### src/rtl/ad_capture_ctrl.sv
`default_nettype none
// ============================================================================
// ad_capture_ctrl : triggered ADC capture with delay, decimation and word packing
// Optional: AD_CAPTURE_AVG_EN (group mean instead of first sample). Rev 1.0
// ============================================================================
module ad_capture_ctrl #(
   parameter int AD_DATA_SIZE = 8,
   parameter int PACK         = 2,
   parameter int CNT_W        = 16
) (
   input  logic                         i_ad_clk,
   input  logic                         i_rst_n,
   input  logic                         i_trig_int,
   input  logic                         i_trig_ext,
   input  logic                         i_trig_sel,
   input  logic [CNT_W-1:0]             i_delay,
   input  logic [CNT_W-1:0]             i_recv_count,
   input  logic [1:0]                   i_decim_log2,
   input  logic [AD_DATA_SIZE-1:0]      i_ad_data,
   output logic [AD_DATA_SIZE*PACK-1:0] o_data,
   output logic                         o_valid,
   input  logic                         i_ready,
   output logic                         o_ad_open,
   output logic                         o_busy,
   output logic                         o_done,
   output logic                         o_overrun
);
   localparam int LANE_W = (PACK > 1) ? $clog2(PACK) : 1;
   localparam logic [LANE_W-1:0] c_last_lane = LANE_W'(PACK - 1);

   typedef enum logic [1:0] {
      IDLE    = 2'd0,
      DELAY   = 2'd1,
      COLLECT = 2'd2,
      FLUSH   = 2'd3
   } state_t;

   state_t                         r_state;
   logic                           r_sync1, r_sync2, r_sync3, r_trig_edge;
   logic [AD_DATA_SIZE-1:0]        r_ad;
   logic                           r_smp_vld;
   logic [CNT_W-1:0]               r_cnt, r_delay, r_count;
   logic [1:0]                     r_k;
   logic [2:0]                     r_dcnt;
   logic [LANE_W-1:0]              r_lane;
   logic [AD_DATA_SIZE*PACK-1:0]   r_pack;

   logic [2:0]                     w_grp_mask;
   logic                           w_take, w_grp_end, w_final, w_word_done, w_load;
   logic [CNT_W-1:0]               w_cnt_inc;
   logic [AD_DATA_SIZE-1:0]        w_dec;
   logic [AD_DATA_SIZE*PACK-1:0]   w_word;

   // Synchroniser presets to 1 so a trigger already high at reset gives no edge
   always_ff @(posedge i_ad_clk or negedge i_rst_n) begin
      if (!i_rst_n) begin
         r_sync1     <= 1'b1;
         r_sync2     <= 1'b1;
         r_sync3     <= 1'b1;
         r_trig_edge <= 1'b0;
         r_ad        <= '0;
         r_smp_vld   <= 1'b0;
      end else begin
         r_sync1     <= i_trig_sel ? i_trig_ext : i_trig_int;
         r_sync2     <= r_sync1;
         r_sync3     <= r_sync2;
         r_trig_edge <= r_sync2 & ~r_sync3;
         r_ad        <= i_ad_data;
         r_smp_vld   <= (r_state == COLLECT);
      end
   end

   assign w_grp_mask  = 3'b111 >> (2'd3 - r_k);
   assign w_take      = (r_state == COLLECT) && r_smp_vld;
   assign w_grp_end   = (r_dcnt == w_grp_mask);
   assign w_cnt_inc   = r_cnt + CNT_W'(1);
   assign w_final     = w_grp_end && (w_cnt_inc == r_count);
   assign w_word_done = w_take && w_grp_end && ((r_lane == c_last_lane) || w_final);
   assign w_load      = w_word_done && (!o_valid || i_ready);

`ifdef AD_CAPTURE_AVG_EN
   logic [AD_DATA_SIZE+2:0] r_acc;
   logic [AD_DATA_SIZE+2:0] w_sum;

   assign w_sum = r_acc + {3'b000, r_ad};
   assign w_dec = AD_DATA_SIZE'(w_sum >> r_k);

   always_ff @(posedge i_ad_clk or negedge i_rst_n) begin
      if (!i_rst_n)
         r_acc <= '0;
      else if (r_state == IDLE)
         r_acc <= '0;
      else if (w_take)
         r_acc <= w_grp_end ? '0 : w_sum;
   end
`else
   logic [AD_DATA_SIZE-1:0] r_first;

   assign w_dec = (r_dcnt == 3'd0) ? r_ad : r_first;

   always_ff @(posedge i_ad_clk or negedge i_rst_n) begin
      if (!i_rst_n)
         r_first <= '0;
      else if (w_take && (r_dcnt == 3'd0))
         r_first <= r_ad;
   end
`endif

   // Lanes above the current one are still zero, which pads a short final word
   always_comb begin
      w_word = r_pack;
      for (int i = 0; i < PACK; i++) begin
         if (r_lane == LANE_W'(i))
            w_word[i*AD_DATA_SIZE +: AD_DATA_SIZE] = w_dec;
      end
   end

   always_ff @(posedge i_ad_clk or negedge i_rst_n) begin
      if (!i_rst_n) begin
         r_state   <= IDLE;
         r_cnt     <= '0;
         r_delay   <= '0;
         r_count   <= '0;
         r_k       <= '0;
         r_dcnt    <= '0;
         r_lane    <= '0;
         r_pack    <= '0;
         o_data    <= '0;
         o_valid   <= 1'b0;
         o_ad_open <= 1'b0;
         o_busy    <= 1'b0;
         o_done    <= 1'b0;
         o_overrun <= 1'b0;
      end else begin
         o_done <= 1'b0;
         if (w_load) begin
            o_data  <= w_word;
            o_valid <= 1'b1;
         end else if (o_valid && i_ready) begin
            o_valid <= 1'b0;
         end
         if (w_word_done && !w_load)
            o_overrun <= 1'b1;

         if (w_take) begin
            r_dcnt <= w_grp_end ? 3'd0 : r_dcnt + 3'd1;
            if (w_grp_end) begin
               if (w_word_done) begin
                  r_pack <= '0;
                  r_lane <= '0;
               end else begin
                  r_pack <= w_word;
                  r_lane <= r_lane + LANE_W'(1);
               end
            end
         end

         case (r_state)
            IDLE: begin
               if (r_trig_edge) begin
                  r_delay   <= i_delay;
                  r_count   <= i_recv_count;
                  r_k       <= i_decim_log2;
                  r_cnt     <= '0;
                  r_dcnt    <= '0;
                  r_lane    <= '0;
                  r_pack    <= '0;
                  o_overrun <= 1'b0;
                  o_busy    <= 1'b1;
                  o_ad_open <= 1'b1;
                  if (i_recv_count == '0)
                     r_state <= FLUSH;
                  else if (i_delay == '0)
                     r_state <= COLLECT;
                  else
                     r_state <= DELAY;
               end
            end
            DELAY: begin
               if (w_cnt_inc == r_delay) begin
                  r_cnt   <= '0;
                  r_state <= COLLECT;
               end else begin
                  r_cnt <= w_cnt_inc;
               end
            end
            COLLECT: begin
               if (w_take && w_grp_end) begin
                  if (w_final)
                     r_state <= FLUSH;
                  else
                     r_cnt <= w_cnt_inc;
               end
            end
            FLUSH: begin
               if (!o_valid) begin
                  r_state   <= IDLE;
                  o_busy    <= 1'b0;
                  o_ad_open <= 1'b0;
                  o_done    <= 1'b1;
               end
            end
            default: r_state <= IDLE;
         endcase
      end
   end
endmodule
`default_nettype wire

### config.mk
export PLATFORM = ihp-sg13g2
export DESIGN_NAME = ad_capture_ctrl
export DESIGN_NICKNAME = d
export VERILOG_FILES = /design/src/rtl/ad_capture_ctrl.sv
export SDC_FILE = /design/constraint.sdc
export NUM_CORES = 1
export LEC_CHECK = 0
export ABC_CLOCK_PERIOD_IN_PS = 5500
export BUFFER_PORTS_ARGS = -buffer_cell sg13g2_buf_4
export CAP_MARGIN = 20
export CORE_MARGIN = 20
export CORE_UTILIZATION = 63
export CTS_CLUSTER_SIZE = 4
export DETAILED_ROUTE_END_ITERATION = 6
export PLACE_DENSITY_LB_ADDON = 0.1
export SYNTH_ARGS = -nofsm -noshare
export SYNTH_HDL_FRONTEND = slang
export SYNTH_SLANG_ARGS = --single-unit
### constraint.sdc
create_clock -name i_ad_clk -period 5.5 [get_ports i_ad_clk]
set_input_delay 0.825 -clock i_ad_clk [delete_from_list [all_inputs] [get_ports i_ad_clk]]
set_output_delay 0.825 -clock i_ad_clk [all_outputs]
set_load 0.01 [all_outputs]
==> impl_metrics.tcl, run 1 <==
set metrics [dict create \
    outcome "finished with violations" \
    violations "fanout limit" \
    drv_slew 0 \
    final_nets 781 \
    metal2_usage_pct 23.4 \
    worstPathRequired_ns 5.80 \
    setup_viol 0 \
    grt-ovfl-total 0 \
    drt_first_iter_violations 334 \
    core-area_sq_um 16900 \
    holdCritPathClass "register to register" \
    tightestPinTransition_ns 0.529 \
    powerDensity_nw_per_um2 232 \
    grtUsageTotal_pct 9.79 \
    wl_metal3_um 9790 \
    crit_path_end_kind "register" \
    power.leakage_nw 358 \
    dieWidth_um 172 \
    wl_metal2_um 10000 \
    avgRoutedWirePerCell_um 27.6 \
    rsz0062_at_grt "no" \
    yosysSeqAreaShare_pct 50.6 \
    drive_gt1_share_pct 16.4 \
    cp.arrival_ns 2.94 \
    r2r_cells 10 \
    drc 0 \
    place_hpwl_um 15900 \
    fin_ws_ns 2.86 \
    clkPwrFrac_pct 23.6 \
    syn_area_per_cell_sq_um 18.1 \
    postCtsSetupRepairBufs 0 \
    cts_tree "built" \
    dieArea_sq_um 29500 \
    synth_nets 654 \
    ys_top_cells_by_count "113 x dfrbpq_1, 68 x mux2_1, 44 x o21ai_1" \
    synthDistinctLibCells 33 \
    regToRegSetupSlack_ns 2.86 \
    startpoint "r_cnt[1]" \
    io_buffers 68 \
    synth-seq-cells 113 \
    cellInternalPower_w 0.00221 \
    pre_cts_ws_ns 2.91 \
    swShare_pct 25.0 \
    drv_fanout 1 \
    hold_end "r_sync2" \
    initial_core_util_pct 64.7 \
    synthTopCellsByArea "dfrbpq_1 51%, mux2_1 11%, o21ai_1 3.6%" \
    viasPerCell 6.50 \
    clock_latency_ns 0.42 \
    use_metal4_pct 0.0625 \
    drv_cap 0 \
    synthToLayoutAreaGrowth_pct 16.3 \
    critPathKind "register to register" \
    fmax_mhz 378 \
    fill_cells 678 \
    r2r-end "r_cnt[11]" \
    clkTransAtPathRegs_ns 0.04 \
    holdBufCountCts 0 \
    ios 69 \
    first_pass_iters 5 \
    grt_max_degree 17 \
    setup-tns-final_ns 0 \
    numClockSinks 113 \
    vias 4846 \
    combPwrFrac_pct 24.2 \
    register_area_sq_um 5540 \
    ir_drop_mv 3.06 \
    tap_cells 0 \
    rows 34 \
    syn-cell-area_sq_um 10900 \
    cts_resized 0 \
    synth.most_common_cell "dfrbpq_1" \
    worstReg2RegStart "r_cnt[1]" \
    grt_pass1_vias 4938 \
    grt_pass1_wl_um 32800 \
    synth_top_area_cell "dfrbpq_1" \
    route.metal4.wl_um 685 \
    h-tree-depth 5 \
    hold_depth 0 \
    relSlewSlack_pct 78.9 \
    finalCriticalPeriod_ns 2.64 \
    antenna_found_initial 0 \
    antenna_cells 0 \
    ant_nets 0 \
    crit_fanout 8 \
    cts_buffers 49 \
    cp-start-kind "register" \
    synth_ff_type "dfrbpq_1" \
    p_seq_share_pct 52.3 \
    syn_inst 606 \
    finalWeightedCongestion 0.527 \
    die_h_um 172 \
    busiest_layer "Metal2" \
    skew_ns 0.00975 \
    yosys_warnings 1 \
    min-delay-start "r_sync1" \
    cts_root_buf "buf_4" \
    hold_viol 0 \
    cts_buffer_depth 3 \
    multi_input_area_sq_um 4780 \
    grt_use_metal3_pct 16.5 \
    yosysTopAreaCellShare_pct 50.6 \
    switching_power_w 0.000739 \
    fin_crit_sh_pct 48.0 \
    wl_um 20600 \
]
[metal layers]
layer | up-vias | part of all wire (%)
Metal3 | 155 | 47
Metal2 | 2207 | 49
Metal5 | - | 0.52
Metal1 | 2476 | -
Metal4 | 8 | 3.3
[critical path, stage by stage, from the launching register on]
cell,delay [ns]
dfrbpq_1,0.21
buf_1,0.17
nand3_1,0.31
nor4_1,0.47
mux2_1,0.25
or4_1,0.22
nor4_1,0.15
a21oi_1,0.27
nand2b_2,0.14
buf_1,0.21
o21ai_1,0.10
[power by group through the flow]
stage / combinational (W) / sequential [W] / clock, W
final: 0.000714 / 0.00154 / 0.000696
after global routing: 0.000776 / 0.00157 / 0.000748
after CTS: 0.000708 / 0.00155 / 0.000700
after detailed placement: 0.000703 / 0.00156 / 0
after global placement: 0.000680 / 0.00155 / 0
after floorplan: 0.000546 / 0.00150 / 0
[placed cells by master, fill, tap and decap left out, types with 10 or more instances in the layout]
cell	instances
a21oi_1	30
a22oi_1	19
and2_1	15
buf_1	57
buf_4	101
buf_8	16
dfrbpq_1	113
inv_1	28
mux2_1	68
nand2_1	39
nand2b_1	20
nand3_1	17
nand4_1	10
nor2_1	42
nor2b_1	29
nor3_1	15
nor4_1	14
o21ai_1	44
xnor2_1	18
[sequential cells by signal, indices dropped and copies added (netlist names), 2 cells and up]
| register | count |
|---|---|
| r_first | 8 |
| r_delay | 16 |
| r_state | 2 |
| r_dcnt | 3 |
| r_k | 2 |
| r_ad | 8 |
| r_pack | 16 |
| r_cnt | 16 |
| r_count | 16 |
| o_data | 16 |
[cell families (layout without fill, tap and decap cells)]
kind of cell	after synthesis	in the layout	synth area share [%]
AOI/OAI and AO/OA	99	99	8.75
xor gates and xnor gates	25	25	3.32
buffers and inverters	62	202	5.72
DFF	113	113	50.6
muxes	68	68	11.3
and+or+nand+nor	239	239	20.3
[stage by stage]
stage,total power (W),utilization [%],cells,hold WS (ns),instance area [sq um]
global route,0.00309,75.3,746,0.202,12700
finish,0.00295,75.3,746,0.194,12700
floorplan,0.00205,-,606,0.184,10900
detailed placement,0.00226,69.7,682,0.186,11800
CTS,0.00295,75.3,746,0.194,12700
global placement,0.00223,69.7,682,0.187,11800
[how the worst max path moves through the flow]
stage                end  slack, ns  cells after the start
6_report       r_cnt[11]       2.86                     10
3_5_place_dp   r_cnt[14]       2.91                     10
4_1_cts         r_cnt[8]       2.90                     10
2_1_floorplan  r_cnt[10]       3.62                     12
3_3_place_gp   r_cnt[13]       3.01                     10
5_1_grt         r_cnt[8]       2.72                     10
[cell type report]
class                           count  area share (%)
Clock buffer                       49            6.73
Multi-Input combinational cell    431            37.6
Timing Repair Buffer              125            11.0
Clock inverter                     15           0.642
Sequential cell                   113            43.5
Inverter                           13           0.556
Note: power is estimated with default switching activity, not from simulation.
==> run 2, diff against run 1 <==
--- a/config.mk
+++ b/config.mk
@@ -5,11 +5,11 @@
 export SDC_FILE = /design/constraint.sdc
 export NUM_CORES = 1
 export LEC_CHECK = 0
-export ABC_CLOCK_PERIOD_IN_PS = 5500
+export ABC_CLOCK_PERIOD_IN_PS = 2400
 export BUFFER_PORTS_ARGS = -buffer_cell sg13g2_buf_4
 export CAP_MARGIN = 20
 export CORE_MARGIN = 20
-export CORE_UTILIZATION = 63
+export CORE_UTILIZATION = 53
 export CTS_CLUSTER_SIZE = 4
 export DETAILED_ROUTE_END_ITERATION = 6
 export PLACE_DENSITY_LB_ADDON = 0.1
==> constraint.sdc (replaced) <==
create_clock -name i_ad_clk -period 2.4 [get_ports i_ad_clk]
set_input_delay 0.36 -clock i_ad_clk [delete_from_list [all_inputs] [get_ports i_ad_clk]]
set_output_delay 0.36 -clock i_ad_clk [all_outputs]
set_load 0.01 [all_outputs]
==> run 2 against run 1 <==
  * The flow still finishes with violations (fanout limit)
  * Clock power grew to 4.0 times the previous value
  * Die area rose by 14%
  * Global-route usage shrank 0.96 points
  * Clock-buffer cell count did not move
  * Hold slack got worse by 0.11 ns
  * Clock skew is 0.0021 ns lower
  * Design area grew 5.8%
  * Sequential power up 130%
  * Worst setup slack got worse by 2.7 ns
  * Critical path type unchanged
  * Highest routed layer is now Metal4
==> impl_metrics.tcl, run 2 (synthesized netlist as in run 1, its figures left out) <==
set metrics [dict create \
    crit_top_cell "mux2_1" \
    cts_tree "built" \
    r2r-end "o_data[15]" \
    grt_pass1_wl_um 33700 \
    cts_buffer_depth 3 \
    final_nets 791 \
    grtUsageTotal_pct 8.82 \
    grt_max_degree 17 \
    crit_slowest_cell "nor4_2" \
    finalCriticalPeriod_ns 2.24 \
    p_total_w 0.00801 \
    worstReg2RegStart "r_cnt[8]" \
    final_common_cell "dfrbpq_1" \
    fmax_mhz 446 \
    ir_drop_mv 16.4 \
    rows 37 \
    antenna_cells 0 \
    crit_path_end_kind "register" \
    regToRegSetupSlack_ns 0.16 \
    fin_crit_sh_pct 93.5 \
    crit_fanout 8 \
    core-area_sq_um 20100 \
    dieArea_sq_um 33700 \
    finalWeightedCongestion 0.510 \
    numClockSinks 113 \
    ant_nets 0 \
    r2r_cells 9 \
    h-tree-depth 5 \
    hold_viol 0 \
    hold_depth 1 \
    violations "fanout limit" \
    cts_root_buf "buf_8" \
    rsz0062_at_grt "no" \
    antenna_found_initial 0 \
    die_h_um 184 \
    critPathMaxStageDelay_ns 0.35 \
    ios 69 \
    place_hpwl_um 16500 \
    holdCritPathClass "primary input to register" \
    outcome "finished with violations" \
    cp.arrival_ns 2.49 \
    synthToLayoutAreaGrowth_pct 23.1 \
    setup_viol 0 \
    post-place-cells 692 \
    tap_cells 0 \
    clock_latency_ns 0.36 \
    final_util_pct 67.1 \
    grt_pass1_vias 5022 \
    wl_um 21300 \
    stdcell_count 756 \
    initial_core_util_pct 54.5 \
    vias 4697 \
    drc 0 \
    hold_end "r_ad[2]" \
    tightestPinTransition_ns 0.436 \
    viasPerCell 6.21 \
    drv_slew 0 \
    skew_ns 0.00765 \
    grt-ovfl-total 0 \
    setup-tns-final_ns 0 \
    min-delay-start "i_ad_data[2]" \
    worstPathRequired_ns 2.64 \
    drv_cap 0 \
    layout_common_cells "113 x dfrbpq_1, 69 x buf_4, 68 x mux2_1" \
    cp-start-kind "register" \
    drive_gt1_share_pct 16.5 \
    powerDensity_nw_per_um2 595 \
    path_cells "nand3_1 -> nor4_2 -> mux2_1 -> a22oi_1 -> and4_1 -> o21ai_1 -> nand2b_1 -> buf_1 -> mux2_1" \
    relSlewSlack_pct 82.6 \
    dieWidth_um 184 \
    critPathKind "register to register" \
    power.leakage_nw 513 \
    cts_buffers 49 \
    drt_first_iter_violations 358 \
    clkTransAtPathRegs_ns 0.03 \
    first_pass_iters 4 \
    drv_fanout 1 \
    io_buffers 68 \
    avgRoutedWirePerCell_um 28.2 \
]
run 2: cell types whose count changed in the layout (fill, tap and decap cells not counted):
cell,change
buf_4,-32
buf_8,+17
buf_1,+8
buf_2,+1
buf_16,+16
nor4_2,+1
nor4_1,-1
run 2: final cells by class:
class	count	area, sq um
inverters	13	70.8
fillers	966	6610
multi-input cells	431	4790
clock buffers	49	1500
repair buffers	135	1480
clock inverters	15	81.6
flip-flops and latches	113	5540
run 2: through the flow:
stage | hold WS [ns] | setup WS, ns | instance area [sq um]
3_3_place_gp | 0.185 | 0.206 | 11900
4_1_cts | 0.0685 | 0.107 | 13500
5_1_grt | 0.0485 | 0.00345 | 13500
6_report | 0.0853 | 0.157 | 13500
2_1_floorplan | 0.184 | 0.521 | 10900
3_5_place_dp | 0.186 | 0.111 | 11900
run 2: worst max path at each step:
stage / startpoint / endpoint / slack (ns) / depth (start not counted)
after floorplan: r_cnt[1] / r_cnt[10] / 0.52 / 12
after global placement: r_cnt[8] / r_cnt[8] / 0.21 / 10
after detailed placement: r_cnt[8] / r_cnt[8] / 0.11 / 10
after CTS: r_cnt[8] / r_cnt[7] / 0.11 / 10
after global routing: r_cnt[8] / r_cnt[8] / 0.003 / 10
final: r_cnt[8] / o_data[15] / 0.16 / 9
run 2: layer usage:
metal   wire (um)  GRT usage (%)  vias to the layer above  share of wire, %
Metal2      10800           20.9                     2116                50
Metal4        476              0                        0               2.2
Metal1          -              -                     2492                 -
Metal5          0              0                        -                 0
Metal3      10100           15.1                       89                47
run 2: report_power, final:
part           switching, W  internal [W]  total [W]
combinational      0.000828      0.000839    0.00167
sequential         0.000311       0.00326    0.00357
clock              0.000777       0.00199    0.00277
total               0.00192       0.00609    0.00801
run 2: critical path, delay by kind of cell, from the launching register on:
family	cells	cell delay, ns
AND/OR/NAND/NOR	4	1.00
multiplexers	2	0.40
flip-flops	1	0.28
AO/OA/AOI/OAI	2	0.24
buffers and inverters	1	0.21
run 2: timing repair:
action	4_1_cts	5_1_grt
setup endpoints to repair	0	3
endpoints found under the hold margin	0	0
setup buffers	0	0
gates resized for setup	0	1
hold buffers	0	0
==> run 3, diff against run 2 <==
--- a/config.mk
+++ b/config.mk
@@ -5,11 +5,11 @@
 export SDC_FILE = /design/constraint.sdc
 export NUM_CORES = 1
 export LEC_CHECK = 0
-export ABC_CLOCK_PERIOD_IN_PS = 2400
+export ABC_CLOCK_PERIOD_IN_PS = 2200
 export BUFFER_PORTS_ARGS = -buffer_cell sg13g2_buf_4
 export CAP_MARGIN = 20
 export CORE_MARGIN = 20
-export CORE_UTILIZATION = 53
+export CORE_UTILIZATION = 59
 export CTS_CLUSTER_SIZE = 4
 export DETAILED_ROUTE_END_ITERATION = 6
 export PLACE_DENSITY_LB_ADDON = 0.1
==> constraint.sdc (replaced) <==
create_clock -name i_ad_clk -period 2.2 [get_ports i_ad_clk]
set_input_delay 0.44 -clock i_ad_clk [delete_from_list [all_inputs] [get_ports i_ad_clk]]
set_output_delay 0.44 -clock i_ad_clk [all_outputs]
set_load 0.01 [all_outputs]
==> run 3 against run 2 <==
  * The run still ends with fanout limit unresolved
  * First-iteration DRC count is 31% lower
  * Sequential share of layout area rose by 1.6 points
  * Routed wire length shrank 0.74%
==> impl_metrics.tcl, run 3 (synthesized netlist as in run 1, its figures left out) <==
set metrics [dict create \
    outcome "finished with violations" \
    violations "fanout limit" \
    drv_cap 0 \
    antenna_cells 0 \
    powerDensity_nw_per_um2 580 \
    place_hpwl_um 16300 \
    path_cells "nand3_1 -> buf_1 -> buf_1 -> mux2_1 -> a22oi_1 -> a22oi_1 -> and4_1 -> o21ai_1 -> nand2b_2 -> buf_2 -> mux2_1" \
    startpoint "r_cnt[1]" \
    grt_pass1_wl_um 33000 \
    tightestPinTransition_ns 0.472 \
    critPathMaxStageDelay_ns 0.24 \
    ir_drop_mv 9.04 \
    fin_ws_ns 0.0930 \
    p_total_w 0.00751 \
    power.leakage_nw 393 \
    cp.arrival_ns 2.41 \
    fin_crit_sh_pct 95.8 \
    cts_root_buf "buf_4" \
    finalWeightedCongestion 0.516 \
    avgRoutedWirePerCell_um 27.6 \
    ios 69 \
    die_h_um 176 \
    drive_gt1_share_pct 17.8 \
    route.metal4.wl_um 402 \
    grt_use_metal3_pct 15.7 \
    tap_cells 0 \
    final_util_pct 72.0 \
    drv_fanout 1 \
    regToRegSetupSlack_ns 0.09 \
    final_common_cell "dfrbpq_1" \
    grtUsageTotal_pct 9.31 \
    pre_cts_ws_ns 0.147 \
    synthToLayoutAreaGrowth_pct 18.3 \
    crit_slowest_cell "dfrbpq_1" \
    worstPathRequired_ns 2.50 \
    min-delay-start "i_ad_data[7]" \
    postCtsSetupRepairBufs 0 \
    holdCritPathClass "primary input to register" \
    multi_input_area_sq_um 4800 \
    clkTransAtPathRegs_ns 0.04 \
    wl_um 21200 \
    io_buffers 68 \
    crit_fanout 8 \
    final_nets 800 \
    hold_viol 0 \
    numClockSinks 113 \
    finalCriticalPeriod_ns 2.11 \
    antenna_found_initial 0 \
    clock_latency_ns 0.42 \
    fill_cells 842 \
    layout_common_cells "113 x dfrbpq_1, 101 x buf_4, 68 x mux2_1" \
    register_area_sq_um 5540 \
    dieArea_sq_um 31000 \
    critPathKind "register to register" \
    h-tree-depth 5 \
    grt_max_degree 17 \
    dieWidth_um 176 \
    skew_ns 0.0123 \
    cts_tree "built" \
    busiest_layer "Metal2" \
    wl_metal2_um 10700 \
    rows 35 \
    ant_nets 0 \
    grt_pass1_vias 4991 \
    metal2_usage_pct 22.2 \
    drv_slew 0 \
    fmax_mhz 475 \
    core-area_sq_um 18000 \
    setup-tns-final_ns 0 \
    use_metal4_pct 0.132 \
    cts_buffer_depth 3 \
    setup_viol 0 \
    drt_first_iter_violations 246 \
    wl_metal3_um 10100 \
    viasPerCell 6.24 \
    vias 4773 \
    initial_core_util_pct 60.9 \
    relSlewSlack_pct 81.2 \
    cts_buffers 49 \
    rsz0062_at_grt "no" \
    grt-ovfl-total 0 \
    drc 0 \
    worstReg2RegStart "r_cnt[1]" \
    cp-start-kind "register" \
    hold_ws_ns 0.105 \
    crit_path_end_kind "register" \
    first_pass_iters 4 \
]
-- run 3: worst paths after layout --
kind / endpoint / depth (start not counted)
setup / recovery: o_data[14] / 11
hold / removal: r_ad[7] / 1
setup reg to reg: o_data[14] / 11
hold reg to reg: r_sync3 / 0
max in group asynchronous: r_count[3] / 4
min in group asynchronous: r_ad[4] / 1
-- run 3: power by group --
group	switching [W]	total, W	internal [W]
Sequential	0.000324	0.00387	0.00355
Combinational	0.000911	0.00187	0.000957
Clock	0.000667	0.00177	0.00110
-- run 3: layout make-up --
class / instances / share of cell area (%)
Multi-Input combinational cell: 431 / 37.1
Sequential cell: 113 / 42.8
Timing Repair Buffer: 144 / 12.4
Inverter: 13 / 0.547
Clock inverter: 15 / 0.631
Clock buffer: 49 / 6.61
-- run 3: worst max-delay path, delay by kind of cell, from the launching register on --
kind,cells,cell delay [ns]
AOI/OAI and AO/OA,3,0.34
buffers and inverters,3,0.47
DFF,1,0.24
muxes,2,0.31
and+or+nand+nor,3,0.61
-- run 3: timing repair --
item                                    in CTS  in global routing
endpoints found under the setup margin       0                 17
resized for setup                            0                  3
hold buffers                                 0                  0
-- run 3: metal layers --
layer	vias to the layer above	share of wire, %
Metal5	-	0.024
Metal4	4	1.9
Metal3	101	48
Metal2	2163	50
Metal1	2505	-
-- run 3: through the flow --
step	cells	instance area, sq um
2_1_floorplan	606	10900
3_3_place_gp	701	12000
3_5_place_dp	701	12000
4_1_cts	765	12900
5_1_grt	765	12900
6_report	765	12900
